## config.mk

```make
export PLATFORM = asap7
export DESIGN_NAME = mesm6_timer
export DESIGN_NICKNAME = d
export VERILOG_FILES = /design/src/rtl/mesm6_timer.sv
export SDC_FILE = /design/constraint.sdc
export NUM_CORES = 1
export LEC_CHECK = 0
export BUFFER_PORTS_ARGS = -buffer_cell BUFx2_ASAP7_75t_R
export CORE_AREA = 1.2 1.2 21.1 21.3
export CORNER = TC
export CTS_CLUSTER_SIZE = 20
export DETAILED_ROUTE_END_ITERATION = 16
export DIE_AREA = 0 0 22.3 22.5
export HOLD_SLACK_MARGIN = 3.0
export PLACE_DENSITY = 0.65
export SYNTH_ARGS = -nofsm -noshare
export SYNTH_HDL_FRONTEND = slang
export SYNTH_SLANG_ARGS = --single-unit
```

## constraint.sdc

```tcl
# times in ps, capacitances in fF
create_clock -name clk -period 720 [get_ports clk]
set_clock_uncertainty 5 [all_clocks]
set_input_delay 72 -clock clk [delete_from_list [all_inputs] [get_ports clk]]
set_output_delay 72 -clock clk [all_outputs]
set_load 2 [all_outputs]
```

## src/rtl/mesm6_timer.sv

```systemverilog
// mesm6_timer -- programmable interval timer on the mesm6 peripheral bus.
//
// A prescaled down-counter with one-shot and periodic (AUTO) modes. It has a
// sticky expiry flag (STATUS.EXP) and a level interrupt irq = EXP & CTRL.IE,
// which feeds one dev_irq bit of mesm6_pic.
//
// Ports:
//   clk        system clock, rising edge
//   reset      asynchronous reset, active low
//   irq        level interrupt request
//   tmr_addr   register address, only [2:0] decoded (chip select is external)
//   tmr_read   read request, held by the master until tmr_done
//   tmr_write  write request, held by the master until tmr_done
//   tmr_rdata  registered read data, valid from the done cycle onward
//   tmr_wdata  write data
//   tmr_done   one-cycle completion pulse
//
// Register map (octal):
//   0 CNT  1 PERIOD  2 CTRL{IE,AUTO,EN}  3 PRESCALE  4 STATUS{EXP} (W1C)
//   5..7 read as zero, writes ignored
module mesm6_timer #(
    parameter int CNT_W = 48,
    parameter int PRE_W = 16
) (
    input  logic             clk,
    input  logic             reset,
    output logic             irq,
    input  logic [14:0]      tmr_addr,
    input  logic             tmr_read,
    input  logic             tmr_write,
    output logic [CNT_W-1:0] tmr_rdata,
    input  logic [CNT_W-1:0] tmr_wdata,
    output logic             tmr_done
);

    typedef enum logic [1:0] {
        S_IDLE,
        S_ACK,
        S_WAIT
    } bus_state_t;

    localparam logic [2:0] A_CNT    = 3'o0;
    localparam logic [2:0] A_PERIOD = 3'o1;
    localparam logic [2:0] A_CTRL   = 3'o2;
    localparam logic [2:0] A_PRE    = 3'o3;
    localparam logic [2:0] A_STATUS = 3'o4;

    bus_state_t       state, state_nxt;

    logic [CNT_W-1:0] cnt;
    logic [CNT_W-1:0] period;
    logic [PRE_W-1:0] prescale;
    logic [PRE_W-1:0] pcnt;
    logic             ctrl_en, ctrl_auto, ctrl_ie;
    logic             exp_flag;

    logic [2:0]       reg_sel;
    logic             access, wr_en, rd_en;
    logic             wr_cnt, wr_period, wr_ctrl, wr_pre, wr_status;
    logic             tick, eff_tick, cnt_le1, expire;

    // Upper address bits are decoded by the external chip select.
    logic             addr_unused;
    assign addr_unused = ^tmr_addr[14:3];

    // ------------------------------------------------------------------
    // Bus handshake: a request is performed only on the IDLE->ACK edge.
    // WAIT then holds off until the master drops its request, so a held
    // request is never serviced twice.
    // ------------------------------------------------------------------
    always_ff @(posedge clk or negedge reset) begin
        if (!reset) state <= S_IDLE;
        else        state <= state_nxt;
    end

    always_comb begin
        state_nxt = state;
        tmr_done  = 1'b0;
        case (state)
            S_IDLE: if (tmr_read || tmr_write) state_nxt = S_ACK;
            S_ACK: begin
                tmr_done  = 1'b1;
                state_nxt = S_WAIT;
            end
            S_WAIT: if (!tmr_read && !tmr_write) state_nxt = S_IDLE;
            default: state_nxt = S_IDLE;
        endcase
    end

    assign reg_sel   = tmr_addr[2:0];
    assign access    = (state == S_IDLE) && (tmr_read || tmr_write);
    // Write takes priority when both strobes are raised together.
    assign wr_en     = access && tmr_write;
    assign rd_en     = access && tmr_read && !tmr_write;

    assign wr_cnt    = wr_en && (reg_sel == A_CNT);
    assign wr_period = wr_en && (reg_sel == A_PERIOD);
    assign wr_ctrl   = wr_en && (reg_sel == A_CTRL);
    assign wr_pre    = wr_en && (reg_sel == A_PRE);
    assign wr_status = wr_en && (reg_sel == A_STATUS);

    // ------------------------------------------------------------------
    // Prescaler and tick. A CNT or CTRL write in the tick cycle overrides
    // the tick: no decrement, no reload and no expiry for that cycle.
    // ------------------------------------------------------------------
    assign tick     = ctrl_en && (pcnt == prescale);
    assign eff_tick = tick && !wr_cnt && !wr_ctrl;
    assign cnt_le1  = (cnt[CNT_W-1:1] == '0);
    assign expire   = eff_tick && cnt_le1;

    always_ff @(posedge clk or negedge reset) begin
        if (!reset)
            pcnt <= '0;
        else if (wr_cnt || wr_ctrl || !ctrl_en || tick)
            pcnt <= '0;
        else
            pcnt <= pcnt + PRE_W'(1);
    end

    // ------------------------------------------------------------------
    // Counter / control / status registers
    // ------------------------------------------------------------------
    always_ff @(posedge clk or negedge reset) begin
        if (!reset) begin
            cnt <= '0;
        end else if (wr_cnt) begin
            cnt <= tmr_wdata;
        end else if (eff_tick) begin
            if (!cnt_le1)       cnt <= cnt - CNT_W'(1);
            else if (ctrl_auto) cnt <= period;
            else                cnt <= '0;
        end
    end

    always_ff @(posedge clk or negedge reset) begin
        if (!reset) begin
            ctrl_en   <= 1'b0;
            ctrl_auto <= 1'b0;
            ctrl_ie   <= 1'b0;
        end else if (wr_ctrl) begin
            ctrl_en   <= tmr_wdata[0];
            ctrl_auto <= tmr_wdata[1];
            ctrl_ie   <= tmr_wdata[2];
        end else if (expire && !ctrl_auto) begin
            // one-shot stops itself
            ctrl_en   <= 1'b0;
        end
    end

    always_ff @(posedge clk or negedge reset) begin
        if (!reset) begin
            period   <= '0;
            prescale <= '0;
        end else begin
            if (wr_period) period   <= tmr_wdata;
            if (wr_pre)    prescale <= tmr_wdata[PRE_W-1:0];
        end
    end

    // A new expiry beats a simultaneous W1C so no event is lost.
    always_ff @(posedge clk or negedge reset) begin
        if (!reset)                         exp_flag <= 1'b0;
        else if (expire)                    exp_flag <= 1'b1;
        else if (wr_status && tmr_wdata[0]) exp_flag <= 1'b0;
    end

    assign irq = exp_flag && ctrl_ie;

    // ------------------------------------------------------------------
    // Read data register, updated only on a performed read
    // ------------------------------------------------------------------
    always_ff @(posedge clk or negedge reset) begin
        if (!reset) begin
            tmr_rdata <= '0;
        end else if (rd_en) begin
            case (reg_sel)
                A_CNT:    tmr_rdata <= cnt;
                A_PERIOD: tmr_rdata <= period;
                A_CTRL:   tmr_rdata <= CNT_W'({ctrl_ie, ctrl_auto, ctrl_en});
                A_PRE:    tmr_rdata <= CNT_W'(prescale);
                A_STATUS: tmr_rdata <= CNT_W'(exp_flag);
                default:  tmr_rdata <= '0;
            endcase
        end
    end

endmodule

```

Word level (Yosys, flattened, before mapping)
Index checks and enable logic that the tools add are counted.
W data, S select, Z words.
- flip-flop bits (word level): 182
- output and inout bits: 50
- $add $sub $neg: 2
- equal/unequal tests: 9
- muxes and demuxes: 14
- reductions and logical operators: 34
- operators with widths (kind ; number):
    $pmux W48 S5 ; 1
    $mux W48 ; 4
    $sub A48 B1 Y48 const B ; 1
    $logic_not A47 Y1 ; 1
    $logic_and A1 B1 Y1 ; 17
    $add A16 B1 Y16 const B ; 1
    $eq A16 B16 Y1 ; 1
    $mux W16 ; 1
    $eq A3 B2 Y1 const B ; 2
    $logic_not A1 Y1 ; 6
    $pmux W2 S3 ; 1
    $reduce_bool A2 Y1 ; 3
    $mux W1 ; 5
    $logic_or A1 B1 Y1 ; 4
    $mux W2 ; 2
    $eq A3 B1 Y1 const B ; 1
    $eq A3 B3 Y1 const B ; 1
    $logic_not A3 Y1 ; 1
    $eq A2 B1 Y1 const B ; 1
    $eq A2 B2 Y1 const B ; 1
    $logic_not A2 Y1 ; 1
    $ne A2 B1 Y1 const B ; 1
    $ne A2 B2 Y1 const B ; 1
    $reduce_and A2 Y1 ; 1

Longest topological paths before layout
Gate-level depths: netlist of the first run.
- depth after elaboration: 11
- mapped depth: 10

Least setup slack after synthesis of the first run
OpenSTA, ideal clock, no wires.
- path type: register -> register
- start point: register pcnt[0]
- end point: register pcnt[14]
- arrival: 370.7 ps
- data required time: 696.2 ps
- slack: 325.5 ps
- stages on the path, launching flop included: 8
- clock period less this slack: 394.5 ps
- cell sequence: DFFASRHQNx1 > OR4x1 > OR5x1 > OR3x1 > OR3x1 > OR3x1 > XOR2x2 > AND2x2
- longest elaborated chain between the ends: 4
- elaborated cells between the ends (all ways): 5
- those cells by class: 1 x add/sub; 1 x eq/ne; 1 x mux; 2 x reduce/logical
- ends and longest elaborated chain (item ; RTL line ; source):
    from (decl) ; 53 ; logic [PRE_W-1:0] pcnt;
    from (signal assigned) ; 117 ; pcnt <= pcnt + PRE_W'(1);
    parallel branches: the longest is 3 deep, another holds $add A16 B1 Y16 ; n/a ;
    $mux W16 * ; 114 ; else if (wr_cnt || wr_ctrl || !ctrl_en || tick)
Mark *: on every way between the ends.
A chain may end at the register's enable or synchronous reset.

Final worst setup path of the first run
- start point: register cnt[26]
- end point: register cnt[40]
- longest elaborated chain between the ends: 4
- elaborated cells between the ends (all ways): 5
- those cells by class: 1 x add/sub; 3 x mux; 1 x reduce/logical
- ends and longest elaborated chain (item ; RTL line ; source):
    from (decl) ; 50 ; logic [CNT_W-1:0] cnt;
    from (signal assigned) ; 127 ; cnt <= tmr_wdata;
    from (signal assigned) ; 129 ; if (!cnt_le1) cnt <= cnt - CNT_W'(1);
    from (signal assigned) ; 130 ; else if (ctrl_auto) cnt <= period;
    $sub A48 B1 Y48 / $logic_not A47 Y1 (equally long branches) ; 129, 108 ;
    $mux W48 * ; 129 ;
    $mux W48 * ; 128 ; end else if (eff_tick) begin
    $mux W48 * ; 126 ; end else if (wr_cnt) begin
Mark *: on every way between the ends. The rest lies on a longest branch, timed or not. The select of a mux whose other input is x is not followed.

==> results of run 1 <==
==> cells in the final DEF (no fill, tap or decap), types with 23 or more instances in the layout <==
| cell type | netlist | final |
|---|---|---|
| DFFASRHQNx1_ASAP7_75t_R | 182 | 182 |
| XNOR2x2_ASAP7_75t_R | 36 | 36 |
| INVx1_ASAP7_75t_R | 117 | 117 |
| OA211x2_ASAP7_75t_R | 39 | 39 |
| TIEHIx1_ASAP7_75t_R | 1 | 182 |
| AND4x1_ASAP7_75t_R | 42 | 42 |
| NOR2x1_ASAP7_75t_R | 97 | 97 |
| BUFx2_ASAP7_75t_R | 66 | 153 |
| AO21x1_ASAP7_75t_R | 122 | 122 |
| OR2x2_ASAP7_75t_R | 24 | 24 |
| AND5x1_ASAP7_75t_R | 24 | 24 |
| AOI21x1_ASAP7_75t_R | 41 | 41 |
| NAND2x1_ASAP7_75t_R | 29 | 29 |
| AND3x1_ASAP7_75t_R | 48 | 48 |
| OA21x2_ASAP7_75t_R | 23 | 23 |
==> critical path: cells and delay by family, from the launching register on <==
family / cells / cell delay (ps)
and+or+nand+nor: 4 / 232
buffers and inverters: 1 / 51
DFF: 1 / 84
AOI/OAI and AO/OA: 3 / 80
==> repair_timing <==
action,CTS,global route
endpoints found under the hold margin,74,5
hold buffers,48,2
endpoints found under the setup margin,0,0
==> area by class of cell <==
cell class                 instances  area, um^2
sequential                       182        69.0
fill                            2005         210
multi-input combinational        698        76.0
inverter                         117        5.12
tie                              182        7.96
timing repair buffer             167        12.5
clock inverter                    11        1.66
clock buffer                      21        4.13
tap                              146        4.26
==> per-layer routing <==
metal  vias up  track usage  part of all wire
M1        4225            -                 -
M2        6639        0.226              0.39
M3         843        0.179              0.48
M4         100       0.0232              0.10
M5           2       0.0240             0.028
M6           0            0                 0
M7           -            0                 0
==> power breakdown <==
part / internal, mW / switching (mW) / leakage [nW]
clock: 0.126 / 0.121 / 7.37
sequential: 0.461 / 0.150 / 31.2
combinational: 0.260 / 0.219 / 84.2
==> per-stage QoR <==
step	power [mW]	setup slack (ps)	instance area [um^2]
6_report	1.34	239	181
5_1_grt	1.38	229	181
4_1_cts	1.34	246	180
3_5_place_dp	1.09	244	171
3_3_place_gp	1.09	245	171
2_1_floorplan	0.984	326	164
==> cells by family (layout without fill, tap and decap cells) <==
logic type,count (synthesis),count (layout),synth area share
DFF,182,182,0.443
other,1,182,0.000281
and+or+nand+nor,319,319,0.191
xor gates and xnor gates,50,50,0.0514
buffers and inverters,192,316,0.0695
AOI/OAI and AO/OA,329,329,0.245
==> registers in the layout, summed over array words and instances (netlist names) <==
name / count
period: 48
ctrl_ie: 1
exp_flag: 1
prescale: 16
ctrl_en: 1
pcnt: 16
state: 2
cnt: 48
tmr_rdata: 48
ctrl_auto: 1
==> worst paths after layout <==
kind,start,end,slack [ps]
setup / recovery,cnt[26],cnt[40],239
hold / removal,tmr_wdata[26],period[26],16
setup reg to reg,cnt[26],cnt[40],239
hold reg to reg,tmr_rdata[43],tmr_rdata[43],52
max in group asynchronous,reset,pcnt[8],532
min in group asynchronous,reset,period[35],17
==> impl_metrics.ini, run 1 <==
[status]
status = completed

[critical_path]
cp_data_arrival_time_ps = 544
timing.critical_path.from_type = register
slowest_stage = DFFASRHQNx1_ASAP7_75t_R
cpPeakStageDelay_ps = 84
reg2regPathDepth = 8
worstSetupEndpointType = register
data_required_time_at_the_worst_endpoint_ps = 784
path_max_fanout = 20
critical_path.most_common_cell = AND4x1_ASAP7_75t_R
timing.setup.critical_path_class = register to register
path_cells = AND4x1 > AND4x1 > AND4x1 > BUFx3 > NAND2x1 > OA21x2 > OAI21x1 > AO32x1

[floorplanning]
coreArea_um2 = 391
io-pin-count = 117
initial_core_util = 0.399
fp-row-count = 73
die_height_um = 22.5
fp.dieW_um = 22.3
fp.dieArea_um2 = 502

[timing]
total_setup_violations_reported_at_the_end_of_the_flow = 0
min_period_ps = 481
worstMarginPinSlew_ps = 278
timing.final.max_slew_violations = 0
tns_ps = 0
slew-limit-headroom = 0.132
rsz_0062_raised_after_global_routing = no
worst_hold_slack_ps = 16.0
fmaxAchievable_ghz = 2.08
finalCritPeriodShare = 0.668
hold_viol = 0

[cts]
post_cts_resized = 0
cts.repair_timing.setup_buffer_count = 0
cts.clk_slew.worst_paths_ps = 19
clkSinkCount = 182
tritoncts.num_buffers = 17
cts_root_buffer = BUFx4_ASAP7_75t_R
max-clock-path-buffers = 2
cts_max_level = 4
worst_skew_pair.late_latency_ps = 90
tritoncts = built

[global_route]
grt_use_total = 0.0923
globalRouteOverflowTotal = 0
first_global_vias = 10460
pin_count_of_the_biggest_net_entering_global_routing = 97
grt_first_pass_wirelength_um = 5870

[route]
m4_wirelength_um = 405
route.detailed.drc = 0
average_via_count_per_standard_cell = 7.75
routed-wl-m3_um = 1870
detail_route.wirelength.m2_um = 1510
drt_first_iter_violations = 306
detail_route.wl_per_cell_um = 2.55
wirelength_um = 3890
route.vias.total = 11809
dr.pass1.iters = 4
detail-route-antenna-nets = 0

[hold_path]
hold_path_depth = 3
worst_hold_path_type = input port to register

[synthesis]
avgSynthCellArea_um2 = 0.145
synth-main-ff-cell = DFFASRHQNx1_ASAP7_75t_R
synth_cell_types = 36
synth_area_leaders = DFFASRHQNx1_ASAP7_75t_R, AO21x1_ASAP7_75t_R, NOR2x1_ASAP7_75t_R
synthMostInstantiatedCell = DFFASRHQNx1_ASAP7_75t_R
netlist.area_leader.share = 0.443
synth_sequential_area_ratio = 0.443
asyncSetResetFlopFracSynth = 1.00
yosys_register_bits = 182
yosysTopAreaCell = DFFASRHQNx1_ASAP7_75t_R
syn_inst = 1073
ys_warn_count = 1
synth_top_cells_by_count = DFFASRHQNx1_ASAP7_75t_R, AO21x1_ASAP7_75t_R, INVx1_ASAP7_75t_R, NOR2x1_ASAP7_75t_R, BUFx2_ASAP7_75t_R
netlist_area_um2 = 156

[finish]
layout_cell_share_with_drive_strength_beyond_1 = 0.273
area_growth_pct = 15.9
layout.core_utilization = 0.462
final_nets = 1432
antenna_cells = 0
final_cell_count_no_fill = 1524

[placement]
gpl.final_weighted_congestion = 0.573
dp.final_hpwl_um = 2650
port_buffers = 104
dp_cells = 1442

[power_and_ir_drop]
static-leakage-power_nw = 123
power_density_nw_per_um2 = 7400
power.ir.vdd_worst_uv = 2110

[flow_run]
timing.max_cap.violations = 0
(Power assumes the default switching activity.)
==> run 2: changes to the inputs <==
- clock period: 720 -> 450 ps (I/O delays scaled with it)
==> run 2 against run 1 <==
Effect of this change:
- sequential share of layout area down 1.9 points
- utilization up 2.4 points
- non-clock buffer count up 123
- critical path depth unchanged
- clock power up 54%
- power up 64%
- die area unchanged
- register-to-register slack worse by 200 ps
- maximum frequency up 16%
- first-iteration DRC count up 4.6%
- largest power group unchanged
- critical path type unchanged
- via count up 6.1%
- largest cell class unchanged
- worst hold slack worse by 8.6 ps
==> impl_metrics.ini, run 2 (synthesis results as in run 1) <==
[critical_path]
path_cells = NAND3x1 > OR4x1 > AND3x1 > NAND3x1 > AND2x2 > BUFx3 > AO21x1 > AO21x1
crit-reg2reg-launch = state[1]
timing.critical_path.from_type = register
reg2regPathDepth = 8
cp_data_arrival_time_ps = 479
data_required_time_at_the_worst_endpoint_ps = 514
worst-r2r-setup-slack_ps = 35
slowest_stage = DFFASRHQNx1_ASAP7_75t_R
crit_startpoint = state[1]
path_depth = 8
cpPeakStageDelay_ps = 79
path_max_fanout = 22
number_of_buffers_and_inverters_on_the_critical_path = 1
timing.critical_path.to = cnt[44]
r2r-end = cnt[44]
largest_delay_contributor_family_on_the_critical_path = simple AND/OR/NAND/NOR gates
timing.setup.critical_path_class = register to register
worstSetupEndpointType = register

[cts]
tritoncts = built
tritoncts.num_buffers = 17
cts_root_buffer = BUFx4_ASAP7_75t_R
max-clock-path-buffers = 2
worst_skew_pair.late_latency_ps = 90
cts_max_level = 4
cts.clk_slew.worst_paths_ps = 20
clkSinkCount = 182

[status]
status = completed

[placement]
gpl.final_weighted_congestion = 0.583
port_buffers = 104
dp.final_hpwl_um = 2800
dp_slack_ps = 46.3

[global_route]
grt_use_total = 0.0980
first_global_vias = 11139
pin_count_of_the_biggest_net_entering_global_routing = 77
globalRouteOverflowTotal = 0
grt_first_pass_wirelength_um = 6240

[floorplanning]
initial_core_util = 0.399
die_height_um = 22.5
fp.dieW_um = 22.3
io-pin-count = 117
fp.dieArea_um2 = 502
fp-row-count = 73
coreArea_um2 = 391

[route]
wirelength_um = 4080
detail_route.wl_per_cell_um = 2.48
detail-route-antenna-nets = 0
route.detailed.drc = 0
dr.pass1.iters = 4
route.vias.total = 12534
drt_first_iter_violations = 320
average_via_count_per_standard_cell = 7.61

[power_and_ir_drop]
power_density_nw_per_um2 = 11500
power.ir.vdd_worst_uv = 3220
power_mw = 2.20
static-leakage-power_nw = 137

[finish]
fillerInstances = 2006
antenna_cells = 0
final_nets = 1555
final_common_cell = BUFx2_ASAP7_75t_R
layout_cell_share_with_drive_strength_beyond_1 = 0.332
final_cell_mix = BUFx2_ASAP7_75t_R, DFFASRHQNx1_ASAP7_75t_R, TIEHIx1_ASAP7_75t_R, AO21x1_ASAP7_75t_R, INVx1_ASAP7_75t_R
area_growth_pct = 22.0
layout_top_registers = cnt: 48 flops, period: 48 flops, tmr_rdata: 48 flops

[timing]
hold_viol = 0
timing.final.max_slew_violations = 0
tns_ps = 0
fmaxAchievable_ghz = 2.41
worstMarginPinSlew_ps = 202
slew-limit-headroom = 0.369
worst_slack_ps = 35.0
rsz_0062_raised_after_global_routing = no
min_period_ps = 415
total_setup_violations_reported_at_the_end_of_the_flow = 0
finalCritPeriodShare = 0.922

[flow_run]
timing.max_cap.violations = 0

[hold_path]
worst_hold_path_type = input port to register
[run 2: changes by cell type in the layout (fill, tap and decap cells not counted)]
cell	delta
BUFx2_ASAP7_75t_R	+78
BUFx24_ASAP7_75t_R	+1
BUFx3_ASAP7_75t_R	+38
BUFx6f_ASAP7_75t_R	+6
CKINVDCx5p33_ASAP7_75t_R	-3
INVx3_ASAP7_75t_R	+3
INVx4_ASAP7_75t_R	-2
INVx6_ASAP7_75t_R	+1
[run 2: repair_timing]
item | in CTS | in global routing
setup buffers | 0 | 0
hold buffers | 103 | 25
endpoints found under the hold margin | 169 | 32
[run 2: stage by stage]
| step | utilization | hold WS (ps) | cells | instance area (um^2) |
|---|---|---|---|---|
| after global routing | 0.487 | 3.09 | 1646 | 190 |
| after CTS | 0.481 | 3.24 | 1620 | 188 |
| after global placement | 0.449 | 52.7 | 1486 | 175 |
| after detailed placement | 0.449 | 53.1 | 1486 | 175 |
| after floorplan | - | 18.8 | 1254 | 164 |
| final | 0.487 | 7.31 | 1646 | 190 |
[run 2: final cells by class]
class	instances	area, um^2	area share
clock buffer	21	4.02	0.0212
clock inverter	10	0.860	0.00453
tie	182	7.96	0.0419
multi-input combinational	698	76.0	0.400
sequential	182	69.0	0.363
tap	146	4.26	0.0224
inverter	117	5.12	0.0269
timing repair buffer	290	22.9	0.120
[run 2: worst reg2reg max path: cells and delay by family, from the launching register on]
kind / cells / stage delay (ps)
AO/OA/AOI/OAI: 2 / 36
buffers and inverters: 1 / 51
AND/OR/NAND/NOR: 5 / 225
flip-flops: 1 / 79
[run 2: per-layer routing]
layer	GRT usage	wire length [um]	vias to the layer above
M2	0.238	1550	7066
M5	0.0231	107	2
M7	0	0	-
M6	0	2	0
M4	0.0248	430	104
M3	0.193	1990	892
M1	-	-	4470
[run 2: report_power, final]
part	internal, mW	switching (mW)	total, mW
sequential	0.737	0.186	0.922
clock	0.194	0.187	0.381
combinational	0.468	0.424	0.892
[run 2: worst min-delay path by stage]
stage,startpoint,endpoint,slack (ps),depth (start not counted)
finish,tmr_wdata[9],prescale[9],7,4
global placement,tmr_rdata[24],tmr_rdata[24],53,1
global route,tmr_wdata[44],period[44],3,4
floorplan,reset,cnt[0],19,0
detailed placement,tmr_rdata[16],tmr_rdata[16],53,1
CTS,tmr_wdata[11],cnt[11],3,5
==> run 3: changes to the inputs <==
- ABC_AREA: not set -> 1
- CORE_AREA: 1.2 1.2 21.1 21.3 -> 1.2 1.2 22.6 22.8
- DIE_AREA: 0 0 22.3 22.5 -> 0 0 23.8 24
==> run 3 against run 2 <==
Effect of this change:
- sequential share of layout area fell by 3.5 points
- maximum frequency rose by 3.8%
- routed wire length rose by 6.3%
- critical path depth rose by 2
- critical path type unchanged
- critical endpoint is now cnt[25]
- largest power group is now combinational cells
- highest routed layer is now M5
==> impl_metrics.ini, run 3 <==
[synthesis]
netlist_area_um2 = 180
avgSynthCellArea_um2 = 0.128
synth-main-ff-cell = DFFASRHQNx1_ASAP7_75t_R
yosysTopAreaCell = DFFASRHQNx1_ASAP7_75t_R
syn_inst = 1404
synthMostInstantiatedCell = INVx1_ASAP7_75t_R
yosys_register_bits = 182
synth_top_cells_by_count = INVx1_ASAP7_75t_R, NAND2x1_ASAP7_75t_R, NOR2x1_ASAP7_75t_R, DFFASRHQNx1_ASAP7_75t_R, AO21x1_ASAP7_75t_R
asyncSetResetFlopFracSynth = 1.00
synth_area_leaders = DFFASRHQNx1_ASAP7_75t_R, NAND2x1_ASAP7_75t_R, NOR2x1_ASAP7_75t_R
synth_cell_types = 35
ys_warn_count = 1
netlist.area_leader.share = 0.383
synth_sequential_area_ratio = 0.383

[critical_path]
timing.setup.critical_path_class = register to register
data_required_time_at_the_worst_endpoint_ps = 504
path_max_fanout = 11
cp_data_arrival_time_ps = 454
timing.critical_path.from_type = register
worstSetupEndpointType = register

[finish]
area_growth_pct = 16.7
layout.core_utilization = 0.462
layout_cell_share_with_drive_strength_beyond_1 = 0.202
antenna_cells = 0
fillerInstances = 2381
final_cell_mix = INVx1_ASAP7_75t_R, NAND2x1_ASAP7_75t_R, NOR2x1_ASAP7_75t_R, DFFASRHQNx1_ASAP7_75t_R, TIEHIx1_ASAP7_75t_R
final_nets = 1811
final_cell_area_um2 = 210
layout_top_registers = cnt: 48 flops, period: 48 flops, tmr_rdata: 48 flops
final_common_cell = INVx1_ASAP7_75t_R

[timing]
worst_hold_slack_ps = 6.92
worstMarginPinSlew_ps = 209
total_setup_violations_reported_at_the_end_of_the_flow = 0
fmaxAchievable_ghz = 2.50
min_period_ps = 400
rsz_0062_raised_after_global_routing = no
timing.final.max_slew_violations = 0
worst_slack_ps = 50.2
slew-limit-headroom = 0.346
hold_viol = 0
finalCritPeriodShare = 0.888
tns_ps = 0

[hold_path]
worst_hold_path_type = input port to register

[cts]
tritoncts.num_buffers = 17
worst_skew_pair.late_latency_ps = 89
ctsHoldBuffers = 69
cts.repair_timing.setup_buffer_count = 0
cts_max_level = 4
clkSinkCount = 182
tritoncts = built
post_cts_resized = 0
max-clock-path-buffers = 2
cts.clk_slew.worst_paths_ps = 16
cts_root_buffer = BUFx8_ASAP7_75t_R

[global_route]
groute.layer.m4.usage = 0.0224
grt_use_total = 0.0920
pin_count_of_the_biggest_net_entering_global_routing = 82
globalRoutem2Util = 0.219
grt_first_pass_wirelength_um = 6680
first_global_vias = 12314
grtUsagem3 = 0.190
globalRouteOverflowTotal = 0
globalRoute.busiestLayer = M2

[route]
average_via_count_per_standard_cell = 7.01
dr.pass1.iters = 4
wirelength_um = 4330
route.vias.total = 13425
drt_first_iter_violations = 310
detail-route-antenna-nets = 0
detail_route.wl_per_cell_um = 2.26
route.detailed.drc = 0

[floorplanning]
fp.dieW_um = 23.8
fp-row-count = 79
initial_core_util = 0.396
coreArea_um2 = 455
die_height_um = 24
fp.dieArea_um2 = 571
io-pin-count = 117

[status]
status = completed

[power_and_ir_drop]
power_density_nw_per_um2 = 11300
power.ir.vdd_worst_uv = 5420
static-leakage-power_nw = 155

[placement]
dp_slack_ps = 65.8
gpl.final_weighted_congestion = 0.579
dpl-instance-area_um2 = 197
port_buffers = 104
dp.final_hpwl_um = 3100

[flow_run]
timing.max_cap.violations = 0
-- run 3: area by class of cell --
type                       instances  area [um^2]  area share
clock inverter                    10         1.25     0.00596
inverter                         223         9.80      0.0466
sequential                       182         69.0       0.328
tap                              158         4.61      0.0219
multi-input combinational        932         95.7       0.455
clock buffer                      21         6.09      0.0290
timing repair buffer             206         15.9      0.0756
tie                              182         7.96      0.0379
-- run 3: logic make-up (layout without fill, tap and decap cells) --
kind of cell    after synthesis  after routing  synth area share
compound gates              371            371             0.224
buf+inv                     289            460            0.0856
other cells                   1            182          0.000243
xor+xnor                     43             43            0.0383
simple gates                518            518             0.268
flops                       182            182             0.383
-- run 3: worst max-delay path: stages (launching register included) --
cell	delay, ps
DFFASRHQNx1_ASAP7_75t_R	79
NAND2x1_ASAP7_75t_R	33
NOR2x1_ASAP7_75t_R	29
NAND2x1_ASAP7_75t_R	22
NOR2x1_ASAP7_75t_R	18
NAND2x2_ASAP7_75t_R	33
NOR2x2_ASAP7_75t_R	46
BUFx3_ASAP7_75t_R	46
OAI21x1_ASAP7_75t_R	20
NOR2x1_ASAP7_75t_R	14
OAI21x1_ASAP7_75t_R	15
-- run 3: where the power goes --
group / internal, mW / switching [mW] / total (mW)
clock: 0.301 / 0.218 / 0.518
sequential: 0.644 / 0.144 / 0.787
combinational: 0.438 / 0.634 / 1.07
total: 1.38 / 0.995 / 2.38
-- run 3: path summary, 6_finish.rpt --
kind	from	to	slack, ps	cells past startpoint
worst max-delay path	cnt[11]	cnt[25]	50	10
worst min-delay path	tmr_wdata[38]	cnt[38]	7	4
worst max register to register	cnt[11]	cnt[25]	50	10
worst min register to register	tmr_rdata[0]	tmr_rdata[0]	57	1
max in group asynchronous	reset	tmr_rdata[46]	348	4
min in group asynchronous	reset	cnt[13]	12	4
-- run 3: per-stage QoR --
step                      instances  power, mW
final                          1914       2.38
after floorplan                1585       1.67
after global placement         1807       1.85
after detailed placement       1807       1.86
after global routing           1914       2.47
after CTS                      1907       2.38
-- run 3: routing by layer --
| metal | vias up | routed length (um) |
|---|---|---|
| M7 | - | 0 |
| M6 | 0 | 0 |
| M5 | 0 | 83 |
| M4 | 85 | 415 |
| M3 | 805 | 2190 |
| M2 | 7532 | 1650 |
| M1 | 5003 | - |
